===== src/rtl/pdp8_pkg.sv =====
// Shared PDP-8 core types and defaults.
// Holds the widths used across the core and the memory-arbiter state and requester encodings.
package pdp8_pkg;

  localparam int PDP8_ADDR_WIDTH  = 12;
  localparam int PDP8_DATA_WIDTH  = 12;

  // Default memory read latency (legal 1..7) and the IFD starvation threshold.
  localparam int ARB_MEM_LATENCY  = 2;
  localparam int ARB_STARVE_LIMIT = 4;

  typedef enum logic [1:0] {
    ARB_IDLE,
    ARB_ISSUE,
    ARB_WAIT,
    ARB_RESP
  } mem_arb_state_e;

  typedef enum logic {
    REQ_IFD,
    REQ_EXEC
  } mem_requester_e;

  // Starvation count after a grant: IFD grants and unopposed EXEC grants clear it.
  function automatic logic [7:0] starve_next(input logic [7:0] cnt,
                                             input logic       ifd_granted,
                                             input logic       ifd_waiting,
                                             input int         limit);
    logic [7:0] nxt;
    nxt = '0;
    if (!ifd_granted && ifd_waiting) begin
      nxt = (cnt >= 8'(limit)) ? 8'(limit) : cnt + 8'd1;
    end
    return nxt;
  endfunction

endpackage


===== src/rtl/mem_arbiter.sv =====
// Arbitrates the single PDP-8 main-memory port between instruction fetch and EXEC.
// EXEC has fixed priority; IFD is forced through after STARVE_LIMIT opposed EXEC grants.
//
// state     | meaning
// ----------+-------------------------------------------------------------
// ARB_IDLE  | no access in flight; arbitrate requests sampled this cycle
// ARB_ISSUE | mem_en and winner's gnt asserted for exactly one cycle
// ARB_WAIT  | read in flight; counting cycles until mem_rdata is valid
// ARB_RESP  | winner's rd_valid asserted for one cycle; back to IDLE next
module mem_arbiter
  import pdp8_pkg::*;
#(
  parameter int ADDR_WIDTH   = PDP8_ADDR_WIDTH,
  parameter int DATA_WIDTH   = PDP8_DATA_WIDTH,
  parameter int MEM_LATENCY  = ARB_MEM_LATENCY,
  parameter int STARVE_LIMIT = ARB_STARVE_LIMIT
) (
  input  logic                  clk,
  input  logic                  reset_n,

  input  logic                  ifd_req,
  input  logic [ADDR_WIDTH-1:0] ifd_addr,
  output logic                  ifd_gnt,
  output logic                  ifd_rd_valid,
  output logic [DATA_WIDTH-1:0] ifd_rd_data,

  input  logic                  exec_req,
  input  logic                  exec_we,
  input  logic [ADDR_WIDTH-1:0] exec_addr,
  input  logic [DATA_WIDTH-1:0] exec_wdata,
  output logic                  exec_gnt,
  output logic                  exec_rd_valid,
  output logic [DATA_WIDTH-1:0] exec_rd_data,

  output logic                  mem_en,
  output logic                  mem_we,
  output logic [ADDR_WIDTH-1:0] mem_addr,
  output logic [DATA_WIDTH-1:0] mem_wdata,
  input  logic [DATA_WIDTH-1:0] mem_rdata
);

  localparam int WC_W = 3;
  localparam int SC_W = 8;

  mem_arb_state_e        state_q,       state_d;
  mem_requester_e        sel_q,         sel_d;
  logic [WC_W-1:0]       wait_cnt_q,    wait_cnt_d;
  logic [SC_W-1:0]       starve_cnt_q,  starve_cnt_d;

  logic                  mem_en_q,      mem_en_d;
  logic                  mem_we_q,      mem_we_d;
  logic [ADDR_WIDTH-1:0] mem_addr_q,    mem_addr_d;
  logic [DATA_WIDTH-1:0] mem_wdata_q,   mem_wdata_d;

  logic                  ifd_gnt_q,       ifd_gnt_d;
  logic                  exec_gnt_q,      exec_gnt_d;
  logic                  ifd_rd_valid_q,  ifd_rd_valid_d;
  logic                  exec_rd_valid_q, exec_rd_valid_d;
  logic [DATA_WIDTH-1:0] ifd_rd_data_q,   ifd_rd_data_d;
  logic [DATA_WIDTH-1:0] exec_rd_data_q,  exec_rd_data_d;

  logic                  ifd_win;
  logic                  exec_win;

  // Priority pick: EXEC first unless IFD has been starved long enough.
  always_comb begin
    ifd_win  = ifd_req && ((starve_cnt_q == SC_W'(STARVE_LIMIT)) || !exec_req);
    exec_win = exec_req && !ifd_win;
  end

  always_comb begin
    state_d         = state_q;
    sel_d           = sel_q;
    wait_cnt_d      = wait_cnt_q;
    starve_cnt_d    = starve_cnt_q;
    mem_en_d        = 1'b0;
    mem_we_d        = 1'b0;
    mem_addr_d      = mem_addr_q;
    mem_wdata_d     = mem_wdata_q;
    ifd_gnt_d       = 1'b0;
    exec_gnt_d      = 1'b0;
    ifd_rd_valid_d  = 1'b0;
    exec_rd_valid_d = 1'b0;
    ifd_rd_data_d   = ifd_rd_data_q;
    exec_rd_data_d  = exec_rd_data_q;

    case (state_q)
      ARB_IDLE: begin
        if (ifd_win || exec_win) begin
          state_d      = ARB_ISSUE;
          sel_d        = ifd_win ? REQ_IFD : REQ_EXEC;
          mem_en_d     = 1'b1;
          mem_we_d     = exec_win && exec_we;
          mem_addr_d   = ifd_win ? ifd_addr : exec_addr;
          mem_wdata_d  = ifd_win ? '0 : exec_wdata;
          ifd_gnt_d    = ifd_win;
          exec_gnt_d   = exec_win;
          starve_cnt_d = starve_next(starve_cnt_q, ifd_win, ifd_req, STARVE_LIMIT);
        end
      end

      ARB_ISSUE: begin
        // mem_we_q still carries the latched direction during the issue cycle.
        if (mem_we_q) begin
          state_d = ARB_IDLE;
        end else begin
          state_d    = ARB_WAIT;
          wait_cnt_d = WC_W'(1);
        end
      end

      ARB_WAIT: begin
        wait_cnt_d = wait_cnt_q + WC_W'(1);
        if (wait_cnt_q == WC_W'(MEM_LATENCY)) begin
          state_d    = ARB_RESP;
          wait_cnt_d = '0;
          if (sel_q == REQ_IFD) begin
            ifd_rd_data_d  = mem_rdata;
            ifd_rd_valid_d = 1'b1;
          end else begin
            exec_rd_data_d  = mem_rdata;
            exec_rd_valid_d = 1'b1;
          end
        end
      end

      ARB_RESP: begin
        state_d = ARB_IDLE;
      end

      default: begin
        state_d = ARB_IDLE;
      end
    endcase
  end

  always_ff @(posedge clk) begin
    if (!reset_n) begin
      state_q         <= ARB_IDLE;
      sel_q           <= REQ_IFD;
      wait_cnt_q      <= '0;
      starve_cnt_q    <= '0;
      mem_en_q        <= 1'b0;
      mem_we_q        <= 1'b0;
      mem_addr_q      <= '0;
      mem_wdata_q     <= '0;
      ifd_gnt_q       <= 1'b0;
      exec_gnt_q      <= 1'b0;
      ifd_rd_valid_q  <= 1'b0;
      exec_rd_valid_q <= 1'b0;
      ifd_rd_data_q   <= '0;
      exec_rd_data_q  <= '0;
    end else begin
      state_q         <= state_d;
      sel_q           <= sel_d;
      wait_cnt_q      <= wait_cnt_d;
      starve_cnt_q    <= starve_cnt_d;
      mem_en_q        <= mem_en_d;
      mem_we_q        <= mem_we_d;
      mem_addr_q      <= mem_addr_d;
      mem_wdata_q     <= mem_wdata_d;
      ifd_gnt_q       <= ifd_gnt_d;
      exec_gnt_q      <= exec_gnt_d;
      ifd_rd_valid_q  <= ifd_rd_valid_d;
      exec_rd_valid_q <= exec_rd_valid_d;
      ifd_rd_data_q   <= ifd_rd_data_d;
      exec_rd_data_q  <= exec_rd_data_d;
    end
  end

  assign ifd_gnt       = ifd_gnt_q;
  assign ifd_rd_valid  = ifd_rd_valid_q;
  assign ifd_rd_data   = ifd_rd_data_q;
  assign exec_gnt      = exec_gnt_q;
  assign exec_rd_valid = exec_rd_valid_q;
  assign exec_rd_data  = exec_rd_data_q;
  assign mem_en        = mem_en_q;
  assign mem_we        = mem_we_q;
  assign mem_addr      = mem_addr_q;
  assign mem_wdata     = mem_wdata_q;

endmodule


===== config.mk =====
export PLATFORM = asap7
export DESIGN_NAME = mem_arbiter
export DESIGN_NICKNAME = d
export VERILOG_FILES = /design/src/rtl/pdp8_pkg.sv /design/src/rtl/mem_arbiter.sv
export SDC_FILE = /design/constraint.sdc
export NUM_CORES = 1
export LEC_CHECK = 0
export ABC_CLOCK_PERIOD_IN_PS = 220
export BUFFER_PORTS_ARGS = -buffer_cell BUFx3_ASAP7_75t_R
export CAP_MARGIN = 5
export CORE_ASPECT_RATIO = 0.7
export CORE_MARGIN = 1.5
export CORE_UTILIZATION = 47
export CORNER = TC
export CTS_CLUSTER_SIZE = 30
export DETAILED_ROUTE_END_ITERATION = 8
export PLACE_DENSITY = 0.78
export SKIP_LAST_GASP = 1
export SYNTH_ARGS = -nofsm -noshare
export SYNTH_HDL_FRONTEND = slang
export SYNTH_SLANG_ARGS = --single-unit
export TNS_END_PERCENT = 50

===== constraint.sdc =====
# times in ps, capacitances in fF
create_clock -name clk -period 220 [get_ports clk]
set_input_delay 11 -clock clk [delete_from_list [all_inputs] [get_ports clk]]
set_output_delay 11 -clock clk [all_outputs]
set_load 1 [all_outputs]

# Word level (Yosys, flattened, before mapping)
# Cells that the tools add are included.
# Widths: inputs -> output; s select.
# word_totals
register_bits	68
input_bits	53
output_inout_bits	54
elab_cells	59
# classes
add_sub_neg	2
order_cmp	1
eq_ne	8
muxes	15
n_bitwise	1
n_reduce_logical	18
# ops
cell	n
$mux 12	2
$mux 8	2
$reduce_and 3->1	4
$add 8x1->8 const B	1
$eq 8x3->1 const B	1
$ge 8x3->1 const B	1
$pmux 2 s4	1
$reduce_and 2->1	4
$mux 2	3
$mux 3	2
$ne 2x2->1 const B	3
$pmux 3 s2	1
$eq 2x2->1 const B	2
$logic_and 1x1->1	4
$mux 1	4
$add 3x1->3 const B	1
$eq 3x2->1 const B	1
$eq 2x1->1 const B	1
$logic_not 1->1	2
$logic_not 2->1	1
$logic_or 1x1->1	2
$reduce_bool 2->1	1
$not 1->1	1

# Logic depth before layout (Yosys ltp)
# Gate-level depths: netlist of the first run.
# depth
depth_word	8
mapped_depth	6

# Worst setup path after synthesis of the first run
# OpenSTA, ideal clock, no wires.
# synth_timing
kind	flip-flop to flip-flop
start	register state_q[1]
end	register ifd_rd_data_q[10], in the netlist ifd_rd_data[10]
t_arrival_ps	221.9
required_time_ps	199.9
slack_ps	-22.0
stages_incl_launch_ff	6
n_path_buf	1
period_less_slack_ps	242.0
cell_sequence	DFFHQNx1 -> INVx1 -> AND5x1 -> BUFx2 -> AO21x1 -> OA211x2
# synth_via
elab_chain_cells	2
# synth_rtl
item	line_no	rtl
from (decl)	mem_arbiter.sv:45	mem_arb_state_e state_q, state_d;
from (signal assigned)	mem_arbiter.sv:154	state_q <= state_d;
$eq 2x2->1	mem_arbiter.sv:87	case (state_q)
$reduce_and 3->1 (no source line)	n/a	
to (signal assigned)	mem_arbiter.sv:166	ifd_rd_data_q <= ifd_rd_data_d;
to (decl)	mem_arbiter.sv:59	logic [DATA_WIDTH-1:0] ifd_rd_data_q, ifd_rd_data_d;
# Every way passes these cells.
# A chain may end at the register's enable or synchronous reset.

# Worst setup path in the final report of the first run
# layout_timing
start	register wait_cnt_q[0]
end	register exec_rd_data_q[10], in the netlist exec_rd_data[10]
# layout_via
elab_chain_cells	2
# layout_rtl
item	line_no	rtl
from (decl)	mem_arbiter.sv:47	logic [WC_W-1:0] wait_cnt_q, wait_cnt_d;
from (signal assigned)	mem_arbiter.sv:156	wait_cnt_q <= wait_cnt_d;
$eq 3x2->1	mem_arbiter.sv:114	if (wait_cnt_q == WC_W'(MEM_LATENCY)) begin
$reduce_and 3->1 (no source line)	n/a	
to (signal assigned)	mem_arbiter.sv:167	exec_rd_data_q <= exec_rd_data_d;
to (decl)	mem_arbiter.sv:60	logic [DATA_WIDTH-1:0] exec_rd_data_q, exec_rd_data_d;
# Every way passes these cells.

==> results of run 1 <==
[worst max-delay path by stage]
stage / from / end / slack [ps] / depth (start not counted)
4_1_cts: wait_cnt_q[0]$_SDFFE_PN0P_ / exec_rd_data[10]$_SDFFE_PN0P_ / -5 / 5
3_3_place_gp: state_q[0]$_SDFFE_PN0P_ / exec_rd_data[6]$_SDFFE_PN0P_ / 1 / 5
5_1_grt: wait_cnt_q[0]$_SDFFE_PN0P_ / exec_rd_data[10]$_SDFFE_PN0P_ / -10 / 5
2_1_floorplan: wait_cnt_q[0]$_SDFFE_PN0P_ / exec_rd_data[3]$_SDFFE_PN0P_ / -19 / 5
3_5_place_dp: wait_cnt_q[1]$_SDFFE_PN0P_ / ifd_rd_data[0]$_SDFFE_PN0P_ / -2 / 5
6_report: wait_cnt_q[0]$_SDFFE_PN0P_ / exec_rd_data[10]$_SDFFE_PN0P_ / -6 / 5
[state kept, by name (all words and copies together) (netlist names)]
register       flops
mem_en             1
mem_wdata         12
wait_cnt_q         3
exec_gnt           1
starve_cnt_q       3
exec_rd_valid      1
state_q            2
ifd_gnt            1
ifd_rd_valid       1
mem_addr          12
mem_we             1
exec_rd_data      12
sel_q              1
ifd_rd_data       12
[through the flow]
stage	instance area (um2)	power, uW	hold WS (ps)	utilization [%]
floorplan	42.6	511	12.9	-
global placement	54.0	575	29.6	60.9
detailed placement	54.0	576	30.6	60.9
CTS	59.2	827	0.570	66.6
global route	59.5	849	0.0304	67.0
finish	59.5	826	2.45	67.0
[logic make-up after synthesis]
logic type,count (synthesis),synth area share [%]
AO/OA/AOI/OAI,128,31.3
flip-flops,63,43.2
buffers and inverters,90,11.5
AND/OR/NAND/NOR,66,14.0
[per-layer routing]
| metal | track usage (%) | routed length, um | vias to the layer above |
|---|---|---|---|
| M7 | 0 | 0 | - |
| M6 | 0 | 0 | 0 |
| M5 | 4.39 | 84 | 0 |
| M4 | 2.78 | 98 | 85 |
| M3 | 14.6 | 452 | 257 |
| M2 | 18.1 | 404 | 1858 |
| M1 | - | - | 1484 |
[cells in the mapped netlist]
cell type   n
AND2x2     30
AND2x4      1
AND3x1      7
AND4x1      3
AND5x1      2
AO21x1     28
AO33x2      1
AOI21x1     1
BUFx2      26
BUFx6f      2
DFFHQNx1   63
INVx1      61
INVx2       1
NAND2x1     6
NOR2x1      1
OA211x2    39
OA21x2     56
OAI21x1     3
OR3x1      15
OR5x1       1
[power groups by stage]
stage | logic, uW | clock network (uW) | registers [uW]
final | 205 | 247 | 374
after global routing | 214 | 261 | 374
after CTS | 204 | 249 | 374
after detailed placement | 189 | 0 | 387
after global placement | 188 | 0 | 387
after floorplan | 124 | 0 | 386
[area by class of cell]
type | instances | area [um2]
clock buffer | 13 | 1.52
clock inverter | 2 | 0.146
fill | 445 | 29.3
inverter | 62 | 2.76
multi-input combinational | 194 | 19.5
sequential | 63 | 18.4
tap | 58 | 1.69
timing repair buffer | 179 | 15.5
[worst register-to-register path, delay by kind of cell (launching register included)]
kind | cells | stage delay [ps]
buffers and inverters | 2 | 39
AND/OR/NAND/NOR | 2 | 88
AO/OA/AOI/OAI | 1 | 35
flip-flops | 1 | 59
[timing repair]
action / 4_1_cts / 5_1_grt
hold endpoints to repair: 38 / 3
resized for setup: 2 / 0
setup endpoints to repair: 24 / 17
hold buffers: 42 / 3
setup buffers: 2 / 1
==> metrics.csv, run 1 <==
metric;value;unit
yosysWarnings;1;
drc;0;
dpl.hpwl;734;um
synth_area_leaders;DFFHQNx1 (43%), OA21x2 (13%), OA211x2 (11%);
cp_slowest_cell;DFFHQNx1;
grt_overflow;0;
arrival;282;ps
area_delta_synth_final;39.7;%
drt-initial-drc-count;78;
outcome;finished with violations;
rows;29;
most-common-layout-cells;BUFx3 (126), DFFHQNx1 (63), INVx1 (59);
violations;setup timing;
ctsLongestPathBuffers;2;
syn_area;42.6;um2
drv_cap;0;
p_clk_share;29.9;%
holdPathEnd;mem_addr[4]$_SDFFE_PN0P_;
yosys.area.top_type;DFFHQNx1;
p_sw_share;25.7;%
worstPathRequired;276;ps
wirelength;1.04;mm
grt_pass1_vias;3510;
min-delay-start;exec_addr[4];
p_int;614;uW
seqPwrFrac;45.3;%
nNetsFinal;562;
max_stage_delay;59;ps
syn-num-nets;400;
p_switching;212;uW
r2r-start;wait_cnt_q[0]$_SDFFE_PN0P_;
rrSetupSlack;-6;ps
final_max_slew_viol_count;0;
initial_core_util;47.9;%
dpl.cell_count;508;
fin_cells;571;
powerDensity;13900;mW/mm2
tightest_slew;119;ps
drive_above_1_share;63.5;%
synth_area_per_cell;0.123;um2
fmax;4430;MHz
hold_viol;0;
min_period;226;ps
setup_viol;22;
path_cells;INVx2 -> OR5x1 -> BUFx6f -> OR3x1 -> OA211x2;
crit_family;simple AND/OR/NAND/NOR gates;
cts_buffers;9;
htreeDepth;3;
wl_per_cell;1.82;um
final_common_cell;BUFx3;
leakage;0.0631;uW
maxSlewHeadroom;63.0;%
diodes;0;
portBuffers;106;
ys_types;20;
ys_seq_area_share;43.2;%
hold_path.class;input pin to register;
worstPathMaxFanout;12;
dieArea;158;um2
vdd_ir_drop_max;0.00470;V
preCtsSetupSlack;-2.12;ps
setup_tns;-68.4;ps
critPathKind;register to register;
path_clk_slew;21;ps
path_buf_inv;2;
cts_tree;done;
skew;3.98;ps
die_h;11.0;um
rsz0062_at_grt;true;
track_usage;8.09;%
synth-seq-cells;63;
dr.pass1.iters;4;
clockRootBuffer;BUFx4;
whs_path_depth;4;
grt_max_degree;49;
pwr-share-comb;24.9;%
fin_crit_sh;103;%
ios;107;
fin_ws;-5.97;ps
worstRegToRegCells;5;
postSynthCellCount;347;
clock_sinks;63;
num_vias;3684;
clock_latency;61;ps
gp_congestion;0.537;
synth_top_area_share;43.2;%
start_kind;register;
worstSetupEndpointType;register;
vias_per_cell;6.45;
drt.antenna.violating_nets;0;
r2r_end;exec_rd_data[10]$_SDFFE_PN0P_;
fp.coreArea;88.8;um2
die_w;14.4;um
grt_pass1_wl;1.66;mm
(Power assumes the default switching activity.)
==> inputs of run 2 (changes only) <==
--- a/config.mk
+++ b/config.mk
@@ -6,15 +6,15 @@
 export NUM_CORES = 1
 export LEC_CHECK = 0
 export ABC_CLOCK_PERIOD_IN_PS = 220
-export BUFFER_PORTS_ARGS = -buffer_cell BUFx3_ASAP7_75t_R
 export CAP_MARGIN = 5
 export CORE_ASPECT_RATIO = 0.7
 export CORE_MARGIN = 1.5
-export CORE_UTILIZATION = 47
+export CORE_UTILIZATION = 50
 export CORNER = TC
 export CTS_CLUSTER_SIZE = 30
 export DETAILED_ROUTE_END_ITERATION = 8
-export PLACE_DENSITY = 0.78
+export DONT_BUFFER_PORTS = 1
+export PLACE_DENSITY = 0.7
 export SKIP_LAST_GASP = 1
 export SYNTH_ARGS = -nofsm -noshare
 export SYNTH_HDL_FRONTEND = slang
==> metrics.csv, run 2 (synthesis results as in run 1) <==
metric;value;unit;change
hold_path.class;input pin to register;;unchanged
m4_length;136;um;was 98 um
maxSlewHeadroom;76.4;%;was 63.0%
seqPwrFrac;47.1;%;was 45.3%
num_vias;3201;;was 3,684
diodes;0;;unchanged
ctsLongestPathBuffers;2;;unchanged
p_int;600;uW;was 614 uW
area_delta_synth_final;16.6;%;was 39.7%
initial_core_util;51.1;%;was 47.9%
most-common-layout-cells;DFFHQNx1 (62), INVx1 (59), OA21x2 (56);;was BUFx3 (126), DFFHQNx1 (63), INVx1 (59)
dpl_cell_area;44.8;um2;was 54.0 um2
final_util;59.6;%;was 67.0%
nFillCells;440;;was 445
clockRootBuffer;BUFx4;;unchanged
final_area;49.6;um2;was 59.5 um2
die_h;10.7;um;was 11.0 um
vias_per_cell;7.02;;was 6.45
worstSetupEndpointType;register;;unchanged
die_w;14.0;um;was 14.4 um
worstPathRequired;276;ps;about the same
min_period;228;ps;was 226 ps
grt_max_degree;63;;was 49
htreeDepth;3;;unchanged
violations;hold timing, setup timing;;was setup timing
track_usage;7.44;%;was 8.09%
dr.pass1.iters;3;;was 4
fp.coreArea;83.3;um2;was 88.8 um2
final_max_slew_viol_count;0;;unchanged
outcome;finished with violations;;unchanged
fmax;4380;MHz;was 4430 MHz
ios;107;;unchanged
drc;0;;unchanged
fin_ws;-8.09;ps;was -5.97 ps
wirelength;920;um;was 1.04 mm
critPathKind;register to register;;unchanged
drt-m2-wl;355;um;was 404 um
wl_m3;346;um;was 452 um
final_common_cell;DFFHQNx1;;was BUFx3
dpl.hpwl;653;um;was 734 um
leakage;0.0484;uW;was 0.0631 uW
portBuffers;0;;was 106
rsz0062_at_grt;true;;unchanged
grt_pass1_vias;2848;;was 3,510
gp_congestion;0.536;;was 0.537
clock_sinks;63;;unchanged
start_kind;register;;unchanged
nNetsFinal;449;;was 562
clock_latency;62;ps;was 61 ps
tightest_slew;75.4;ps;was 119 ps
p_switching;195;uW;was 212 uW
vdd_ir_drop_max;0.00775;V;was 0.00470 V
pwr-share-comb;19.5;%;was 24.9%
fin_cells;456;;was 571
dieArea;150;um2;was 158 um2
skew;3.57;ps;was 3.98 ps
cts_tree;done;;unchanged
grt_pass1_wl;1.41;mm;was 1.66 mm
wl_per_cell;2.02;um;was 1.82 um
arrival;284;ps;was 282 ps
drv_cap;0;;unchanged
hold_viol;61;;was 0
worstRegToRegCells;5;;unchanged
drive_above_1_share;53.0;%;was 63.5%
path_clk_slew;20;ps;was 21 ps
whs_path_depth;1;;was 4
drt.antenna.violating_nets;0;;unchanged
rows;28;;was 29
worstPathMaxFanout;12;;unchanged
drt-initial-drc-count;67;;was 78
cts_buffers;9;;unchanged
grt_overflow;0;;unchanged
setup_viol;24;;was 22
whs;-46.3;ps;was 2.45 ps
powerDensity;16000;mW/mm2;was 13,900 mW/mm2
p_clk_share;33.4;%;was 29.9%
fin_crit_sh;104;%;was 103%
dpl.cell_count;400;;was 508
p_sw_share;24.5;%;was 25.7%
## run 2: power groups by stage
stage          Sequential, uW  Combinational [uW]  Clock (uW)
2_1_floorplan             386                 124           0
3_5_place_dp              388                 139           0
3_3_place_gp              388                 139           0
5_1_grt                   376                 164         280
4_1_cts                   375                 153         269
6_report                  375                 155         266
## run 2: worst paths after layout
path / startpoint / end / slack, ps
setup / recovery: state_q[0]$_SDFFE_PN0P_ / exec_rd_data[0]$_SDFFE_PN0P_ / -8
hold reg to reg: starve_cnt_q[2]$_SDFFE_PN0P_ / starve_cnt_q[2]$_SDFFE_PN0P_ / 67
setup reg to reg: state_q[0]$_SDFFE_PN0P_ / exec_rd_data[0]$_SDFFE_PN0P_ / -8
hold / removal: reset_n / wait_cnt_q[2]$_SDFFE_PN0P_ / -46
## run 2: routing by layer
layer	share of wire (%)	up-vias	global-route usage, %
M1	-	1258	-
M2	39	1623	16.6
M3	38	253	11.7
M4	15	67	5.52
M5	8.9	0	3.24
M6	0	0	0
M7	0	-	0
## run 2: repair_timing
item	CTS	global route
gates resized for setup	1	0
endpoints found under the hold margin	63	61
pin swaps	0	0
setup endpoints to repair	52	37
setup buffers	2	1
hold buffers	30	8
gates cloned	0	0
## run 2: final cells by class
class,instances,area (um2),share of cell area [%]
Clock buffer,14,1.76,3.55
Clock inverter,1,0.0729,0.147
Inverter,62,2.76,5.55
Multi-Input combinational cell,194,19.3,38.9
Sequential cell,63,18.4,37.0
Tap cell,56,1.63,3.29
Timing Repair Buffer,66,5.73,11.5
## run 2: critical path, cell delays in order (launching register included)
cell and delay, ps:
DFFHQNx2 71, INVx2 10, OR5x1 46, BUFx6f 27
OR3x1 30, OA211x2 35
## run 2: metrics by stage
stage               power [uW]  hold WS (ps)  TNS (ps)  setup slack [ps]
global placement           528          13.3      -344             -10.6
floorplan                  511          12.9      -300             -18.7
global route               819         -45.7      -328             -16.1
detailed placement         528          13.3      -421             -14.1
finish                     796         -46.3      -131             -8.09
CTS                        797         -48.5     -70.9             -6.45
==> inputs of run 3 (changes only) <==
--- a/config.mk
+++ b/config.mk
@@ -8,7 +8,7 @@
 export ABC_CLOCK_PERIOD_IN_PS = 220
 export CAP_MARGIN = 5
 export CORE_ASPECT_RATIO = 0.7
-export CORE_MARGIN = 1.5
+export CORE_MARGIN = 3
 export CORE_UTILIZATION = 50
 export CORNER = TC
 export CTS_CLUSTER_SIZE = 30
==> metrics.csv, run 3 (synthesis results as in run 1) <==
metric;value;unit;change
most-common-layout-cells;DFFHQNx1 (63), INVx1 (59), OA21x2 (56);;was DFFHQNx1 (62), INVx1 (59), OA21x2 (56)
skew;3.37;ps;was 3.57 ps
whs;-42.1;ps;was -46.3 ps
m3_usage;9.06;%;was 11.7%
vdd_ir_drop_max;0.00948;V;was 0.00775 V
fin_ws;-12.1;ps;was -8.09 ps
wl_m3;446;um;was 346 um
drt.antenna.violating_nets;0;;unchanged
area_delta_synth_final;18.3;%;was 16.6%
violations;hold timing, setup timing;;unchanged
preCtsSetupSlack;-11.1;ps;was -14.1 ps
grt_busiest_layer;M2;;unchanged
outcome;finished with violations;;unchanged
m2_usage;10.8;%;was 16.6%
diodes;0;;unchanged
hold_path.class;input pin to register;;unchanged
grt_util_m4;4.32;%;was 5.52%
dpl.hpwl;820;um;was 653 um
start_kind;register;;unchanged
regArea;18.4;um2;about the same
drt-m2-wl;383;um;was 355 um
fin_crit_sh;106;%;was 104%
setup_viol;35;;was 24
worstPathRequired;276;ps;about the same
rows;27;;was 28
m4_length;165;um;was 136 um
num_vias;3210;;was 3,201
max_stage_delay;64;ps;was 71 ps
cts_buffers;9;;unchanged
portBuffers;0;;unchanged
drt-initial-drc-count;66;;was 67
grt_pass1_wl;1.60;mm;was 1.41 mm
grt_pass1_vias;2937;;was 2,848
grt_overflow;0;;unchanged
arrival;288;ps;was 284 ps
die_h;13.7;um;was 10.7 um
critPathKind;register to register;;unchanged
wl_per_cell;2.41;um;was 2.02 um
vias_per_cell;7.01;;was 7.02
cts_tree;done;;unchanged
ctsLongestPathBuffers;2;;unchanged
setup_tns;-225;ps;was -131 ps
drive_above_1_share;53.5;%;was 53.0%
dieArea;234;um2;was 150 um2
die_w;17.0;um;was 14.0 um
htreeDepth;3;;unchanged
gp_congestion;0.529;;was 0.536
ios;107;;unchanged
track_usage;5.53;%;was 7.44%
rsz0062_at_grt;true;;unchanged
drv_cap;0;;unchanged
tightest_slew;85.0;ps;was 75.4 ps
maxSlewHeadroom;73.4;%;was 76.4%
nFillCells;434;;was 440
clock_latency;61;ps;was 62 ps
leakage;0.0498;uW;was 0.0484 uW
nNetsFinal;452;;was 449
powerDensity;17000;mW/mm2;was 16,000 mW/mm2
path_cells;INVx2 -> OR5x1 -> BUFx6f -> OR3x1 -> OA211x2;;unchanged
cp_slowest_cell;DFFHQNx1;;was DFFHQNx2
hold_viol;60;;was 61
clockRootBuffer;BUFx4;;unchanged
worstPathMaxFanout;12;;unchanged
drc;0;;unchanged
worstSetupEndpointType;register;;unchanged
clock_sinks;63;;unchanged
initial_core_util;53.3;%;was 51.1%
min_period;232;ps;was 228 ps
path_clk_slew;23;ps;was 20 ps
dr.pass1.iters;6;;was 3
path_buf_inv;2;;unchanged
final_common_cell;DFFHQNx1;;unchanged
multi_input_area;19.5;um2;was 19.3 um2
wirelength;1.10;mm;was 920 um
fmax;4310;MHz;was 4380 MHz
fp.coreArea;79.9;um2;was 83.3 um2
crit_family;simple AND/OR/NAND/NOR gates;;unchanged
final_max_slew_viol_count;0;;unchanged
grt_max_degree;63;;unchanged
-- run 3: stage by stage --
stage	hold slack, ps	cells	utilization (%)	instance area [um2]	power, uW
global route	-46.5	458	63.0	50.4	881
floorplan	12.9	347	-	42.6	511
finish	-42.1	458	63.0	50.4	856
detailed placement	13.4	400	56.0	44.8	528
global placement	13.7	400	56.0	44.8	527
CTS	-48.1	454	62.4	49.9	861
-- run 3: routing by layer --
layer / vias to the layer above / share of wire, %
M4: 92 / 15
M6: 0 / 0
M7: - / 0
M1: 1265 / -
M3: 214 / 40
M2: 1637 / 35
M5: 2 / 9.9
-- run 3: layout make-up --
type,instances,share of cell area (%)
Clock buffer,12,3.97
Clock inverter,4,0.695
Inverter,62,5.47
Multi-Input combinational cell,194,38.6
Sequential cell,63,36.5
Tap cell,54,3.13
Timing Repair Buffer,69,11.6
-- run 3: report_power, final --
part           internal, uW  switching [uW]
clock                   192             134
combinational          85.5            70.8
sequential              365            8.38
total                   642             213
-- run 3: worst paths after layout --
path	from	cells past startpoint	slack, ps	to
worst max-delay path	wait_cnt_q[0]$_SDFFE_PN0P_	5	-12	exec_rd_data[5]$_SDFFE_PN0P_
worst min-delay path	reset_n	1	-42	ifd_rd_valid$_SDFF_PN0_
worst max register to register	wait_cnt_q[0]$_SDFFE_PN0P_	5	-12	exec_rd_data[5]$_SDFFE_PN0P_
worst min register to register	starve_cnt_q[2]$_SDFFE_PN0P_	2	77	starve_cnt_q[2]$_SDFFE_PN0P_
-- run 3: timing repair --
action / 4_1_cts / 5_1_grt
resized for setup: 0 / 1
hold buffers: 38 / 2
setup buffers: 0 / 2
setup endpoints to repair: 41 / 50
hold endpoints to repair: 63 / 60
